`src/rtl/alu.sv`:
```
// RV32IM execute-stage ALU: decodes opcode/funct3/funct7 into add/sub, logic, shift, compare, multiply (optional divide with ALU_DIV_EN).
// Latency: 1 cycle, inputs registered into result/zero/status; one new operation accepted every clock.
// Backpressure: none; no handshake, the ALU always accepts and always presents a result.
module alu #(
   parameter int WIDTH = 32
) (
   input  logic             clk,
   input  logic             rst,
   input  logic [WIDTH-1:0] op1,
   input  logic [WIDTH-1:0] op2,
   input  logic [6:0]       opcode,
   input  logic [2:0]       funct3,
   input  logic [6:0]       funct7,
   output logic [WIDTH-1:0] result,
   output logic             zero,
   output logic             status
);

   localparam int SHW = $clog2(WIDTH);

   localparam logic [6:0] OPC_R      = 7'b0110011;
   localparam logic [6:0] OPC_I      = 7'b0010011;
   localparam logic [6:0] OPC_LOAD   = 7'b0000011;
   localparam logic [6:0] OPC_STORE  = 7'b0100011;
   localparam logic [6:0] OPC_AUIPC  = 7'b0010111;
   localparam logic [6:0] OPC_JAL    = 7'b1101111;
   localparam logic [6:0] OPC_JALR   = 7'b1100111;
   localparam logic [6:0] OPC_BRANCH = 7'b1100011;
   localparam logic [6:0] OPC_LUI    = 7'b0110111;

   localparam logic [6:0] F7_BASE = 7'b0000000;
   localparam logic [6:0] F7_ALT  = 7'b0100000;
   localparam logic [6:0] F7_MEXT = 7'b0000001;

   logic [SHW-1:0]     shamt;
   logic [WIDTH-1:0]   add_r, sub_r, sll_r, srl_r, sra_r, slt_r, sltu_r;
   logic               mul_a_sgn, mul_b_sgn;
   logic [2*WIDTH-1:0] mul_a, mul_b, prod;
   logic [WIDTH-1:0]   res_c;
   logic               ill_c;

   assign shamt  = op2[SHW-1:0];
   assign add_r  = op1 + op2;
   assign sub_r  = op1 - op2;
   assign sll_r  = op1 << shamt;
   assign srl_r  = op1 >> shamt;
   assign sra_r  = $signed(op1) >>> shamt;
   assign slt_r  = {{(WIDTH-1){1'b0}}, ($signed(op1) < $signed(op2))};
   assign sltu_r = {{(WIDTH-1){1'b0}}, (op1 < op2)};

   // One shared multiplier: operands are sign- or zero-extended to 2*WIDTH so the
   // truncated 2*WIDTH product is exact for MUL, MULH, MULHSU and MULHU alike.
   assign mul_a_sgn = (funct3 == 3'b001) || (funct3 == 3'b010);
   assign mul_b_sgn = (funct3 == 3'b001);
   assign mul_a     = {{WIDTH{mul_a_sgn & op1[WIDTH-1]}}, op1};
   assign mul_b     = {{WIDTH{mul_b_sgn & op2[WIDTH-1]}}, op2};
   assign prod      = mul_a * mul_b;

`ifdef ALU_DIV_EN
   logic [WIDTH-1:0] div_r, divu_r, rem_r, remu_r;
   logic             div_zero, div_ovf;

   assign div_zero = (op2 == '0);
   assign div_ovf  = (op1 == {1'b1, {(WIDTH-1){1'b0}}}) && (op2 == '1);

   // Divide/remainder with the RISC-V results for divide-by-zero and signed overflow.
   always_comb begin
      div_r  = '1;
      divu_r = '1;
      rem_r  = op1;
      remu_r = op1;
      if (!div_zero) begin
         divu_r = op1 / op2;
         remu_r = op1 % op2;
         if (div_ovf) begin
            div_r = op1;
            rem_r = '0;
         end else begin
            div_r = $signed(op1) / $signed(op2);
            rem_r = $signed(op1) % $signed(op2);
         end
      end
   end
`endif

   // Decode the instruction fields and select the same-cycle result or flag illegal.
   always_comb begin
      res_c = '0;
      ill_c = 1'b0;
      case (opcode)
         OPC_R: begin
            case (funct7)
               F7_BASE: begin
                  case (funct3)
                     3'b000:  res_c = add_r;
                     3'b001:  res_c = sll_r;
                     3'b010:  res_c = slt_r;
                     3'b011:  res_c = sltu_r;
                     3'b100:  res_c = op1 ^ op2;
                     3'b101:  res_c = srl_r;
                     3'b110:  res_c = op1 | op2;
                     default: res_c = op1 & op2;
                  endcase
               end
               F7_ALT: begin
                  case (funct3)
                     3'b000:  res_c = sub_r;
                     3'b101:  res_c = sra_r;
                     default: ill_c = 1'b1;
                  endcase
               end
               F7_MEXT: begin
                  case (funct3)
                     3'b000:  res_c = prod[WIDTH-1:0];
                     3'b001,
                     3'b010,
                     3'b011:  res_c = prod[2*WIDTH-1:WIDTH];
`ifdef ALU_DIV_EN
                     3'b100:  res_c = div_r;
                     3'b101:  res_c = divu_r;
                     3'b110:  res_c = rem_r;
                     default: res_c = remu_r;
`else
                     default: ill_c = 1'b1;
`endif
                  endcase
               end
               default: ill_c = 1'b1;
            endcase
         end
         OPC_I: begin
            case (funct3)
               3'b000:  res_c = add_r;
               3'b001: begin
                  if (funct7 == F7_BASE) res_c = sll_r;
                  else                   ill_c = 1'b1;
               end
               3'b010:  res_c = slt_r;
               3'b011:  res_c = sltu_r;
               3'b100:  res_c = op1 ^ op2;
               3'b101: begin
                  if (funct7 == F7_BASE)     res_c = srl_r;
                  else if (funct7 == F7_ALT) res_c = sra_r;
                  else                       ill_c = 1'b1;
               end
               3'b110:  res_c = op1 | op2;
               default: res_c = op1 & op2;
            endcase
         end
         OPC_LOAD, OPC_STORE, OPC_AUIPC, OPC_JAL, OPC_JALR: res_c = add_r;
         OPC_BRANCH: res_c = sub_r;
         OPC_LUI:    res_c = op2;
         default:    ill_c = 1'b1;
      endcase
      if (ill_c) res_c = '0;
   end

   // Register result and flags; zero is taken from the same computed value as result.
   always_ff @(posedge clk) begin
      if (rst) begin
         result <= '0;
         zero   <= 1'b1;
         status <= 1'b0;
      end else begin
         result <= res_c;
         zero   <= (res_c == '0);
         status <= ill_c;
      end
   end

endmodule

```
`config.mk`:
```
export PLATFORM = ihp-sg13g2
export DESIGN_NAME = alu
export DESIGN_NICKNAME = d
export VERILOG_FILES = /design/src/rtl/alu.sv
export SDC_FILE = /design/constraint.sdc
export NUM_CORES = 2
export LEC_CHECK = 0
export CAP_MARGIN = 20
export CORE_MARGIN = 20
export CORE_UTILIZATION = 25
export DETAILED_ROUTE_END_ITERATION = 6
export DONT_BUFFER_PORTS = 1
export HOLD_SLACK_MARGIN = 0.03
export PLACE_DENSITY = 0.42
export SKIP_LAST_GASP = 1
export SLEW_MARGIN = 30
export SYNTH_ARGS = -nofsm -noshare
export SYNTH_HDL_FRONTEND = slang
export SYNTH_SLANG_ARGS = --single-unit
export TNS_END_PERCENT = 30
```
`constraint.sdc`:
```
create_clock -name clk -period 4.99 [get_ports clk]
set_clock_uncertainty 0.15 [all_clocks]
set_input_delay 0.2495 -clock clk [delete_from_list [all_inputs] [get_ports clk]]
set_output_delay 0.2495 -clock clk [all_outputs]
set_load 0.02 [all_outputs]
```
==> results.sh <==
export IMPL_syn_cell_area_sq_um=125000
export IMPL_grt_usage_pct=10.2
export IMPL_hold_slack_ns=0.0405
export IMPL_grt_overflow_total=0
export IMPL_fp_row_count=186
export IMPL_tapCellCount=0
export IMPL_metal2_length_microns=211000
export IMPL_path_max_fanout=8
export IMPL_period_share_pct=121
export IMPL_die_area_sq_um=556000
export IMPL_start_kind="primary input"
export IMPL_worstPathRequired_ns=4.90
export IMPL_finalHoldViolations=0
export IMPL_antenna_found_initial=5
export IMPL_arrival_ns=5.96
export IMPL_yosys_area_top_type="xnor2_1"
export IMPL_layout_common_cells="3591 x buf_1, 1884 x nand2_1, 1694 x xnor2_1"
export IMPL_yosysWarnings=1
export IMPL_wl_per_cell_microns=31.0
export IMPL_final_common_cell="buf_1"
export IMPL_finish_utilization_pct=28.7
export IMPL_fanout_violations=0
export IMPL_die_w_microns=746
export IMPL_drive_gt1_share_pct=4.09
export IMPL_seq_area_frac_synth_pct=1.34
export IMPL_worstMarginPinSlew_ns=0.812
export IMPL_cts_tree="done"
export IMPL_grt_max_degree=131
export IMPL_critPathSlowestCell="nand4_1"
export IMPL_synth_area_per_cell_sq_um=10.5
export IMPL_layout_setup_ws_ns=-1.06
export IMPL_grt_pass1_vias=82000
export IMPL_routed_wl_microns=457000
export IMPL_start_util_pct=25.1
export IMPL_ys_seq_elements=34
export IMPL_critPathMostFrequentCell="o21ai_1"
export IMPL_cts_buffers_inserted=9
export IMPL_violations="negative setup slack"
export IMPL_io_pins=117
export IMPL_yosys_area_top_type_share_pct=19.7
export IMPL_dr_first_iter_drc_count=5417
export IMPL_wl_metal3_microns=217000
export IMPL_setup_violations_final=31
export IMPL_cts_root_buf="buf_16"
export IMPL_slowest_delay_ns=0.23
export IMPL_status="finished with violations"
export IMPL_rsz0062_at_grt="true"
export IMPL_slew_headroom_pct=67.6
export IMPL_place_congestion=0.555
export IMPL_fin_crit_ns=6.05
export IMPL_cts_sinks=34
export IMPL_wl_metal4_microns=25600
export IMPL_post_dp_hpwl_microns=341000
export IMPL_nNetsFinal=14600
export IMPL_ant_nets=0
export IMPL_fmax_ghz=0.165
export IMPL_hold_path_class="in2reg"
export IMPL_drc=0
export IMPL_routed_via_density=5.99
export IMPL_clockBufferDepth=2
export IMPL_h_tree_depth=3
export IMPL_synth_cell_types=40
export IMPL_core_area_sq_um=496000
export IMPL_postSynthCellCount=11900
export IMPL_via_count=88400
export IMPL_port_buffers=0
export IMPL_setup_worst_path_end_class="register"
export IMPL_first_pass_iters=6
export IMPL_synthTopCellsByArea="xnor2_1 20%, nand2_1 11%, o21ai_1 8.9%"
export IMPL_syn_to_final_growth_pct=14.4
export IMPL_final_max_slew_viol_count=0
export IMPL_crit_type="in2reg"
export IMPL_die_h_microns=746
export IMPL_clk_pin_slew_ns=0.03
export IMPL_grt_pass1_wl_microns=645000
export IMPL_cap_violations=0
[registers in the layout, indices dropped and copies added (netlist names)]
| signal | cells |
|---|---|
| zero | 1 |
| result | 32 |
| status | 1 |
[worst paths after layout]
check     from              end  slack (ns)  depth (start not counted)
max    op2[25]  zero$_SDFF_PP1_       -1.06                         44
min        rst  zero$_SDFF_PP1_        0.04                          1
[worst max-delay path, delay by kind of cell]
kind | cells | cell delay, ns
compound gates | 15 | 1.87
xor+xnor | 2 | 0.32
buf+inv | 11 | 1.23
mux | 2 | 0.36
simple gates | 14 | 1.90
[cell families after synthesis]
group                  after synthesis  synth area share, %
XOR/XNOR                          2253                 26.3
buffers and inverters             1762                 14.8
other                                1              0.00583
multiplexers                       163                 2.39
AO/OA/AOI/OAI                     2825                 22.8
AND/OR/NAND/NOR                   4833                 32.4
flip-flops                          34                 1.34
[stage by stage]
step | instance area, sq um | std cells | setup slack, ns | setup TNS (ns)
finish | 142000 | 14800 | -1.06 | -14.51
global placement | 139000 | 14400 | -1.32 | -22.70
floorplan | 125000 | 11900 | 0.00127 | 0
detailed placement | 140000 | 14400 | -2.25 | -48.08
global route | 141000 | 14500 | -1.51 | -29.09
CTS | 141000 | 14500 | -0.968 | -14.88
[layer usage]
layer | share of wire [%] | vias to the layer above | global-route usage, %
Metal1 | - | 44600 | -
Metal2 | 46 | 40600 | 22.4
Metal3 | 47 | 2981 | 18.1
Metal4 | 5.6 | 180 | 0.393
Metal5 | 0.82 | - | 0.157
[cell type report]
class,instances,area (sq um)
fillers,35800,354000
flip-flops and latches,34,1670
diodes,248,1350
repair buffers,4114,32800
clock buffers,9,408
multi-input cells,10100,105000
tie cells,34,247
clock inverters,6,32.7
inverters,238,1310
[cell usage after synthesis (all sizes together)]
cell type  count
nor2b        153
tiehi          1
nand3b        53
dfrbpq        34
and4          40
a21o         324
and2         323
inv          238
a221oi       169
or3           76
or2          263
a22oi        346
and3          83
a21oi        763
nand2b       225
nand4        253
or4           18
xnor2       1694
nand2       1891
mux2         162
mux4           1
nor4          55
o21ai       1223
nor2         964
buf         1524
nor3         194
nand3        242
xor2         559
[repair_timing]
item / CTS / global route
pin swaps: 48 / 80
hold buffers: 2 / 0
setup buffers: 80 / 23
gates resized for setup: 68 / 26
setup endpoints to repair: 33 / 33
hold endpoints to repair: 19 / 0
Power is left out: the tool's default activity adds up to more than one toggle a clock period on the data nets, which glitch-free logic cannot reach.
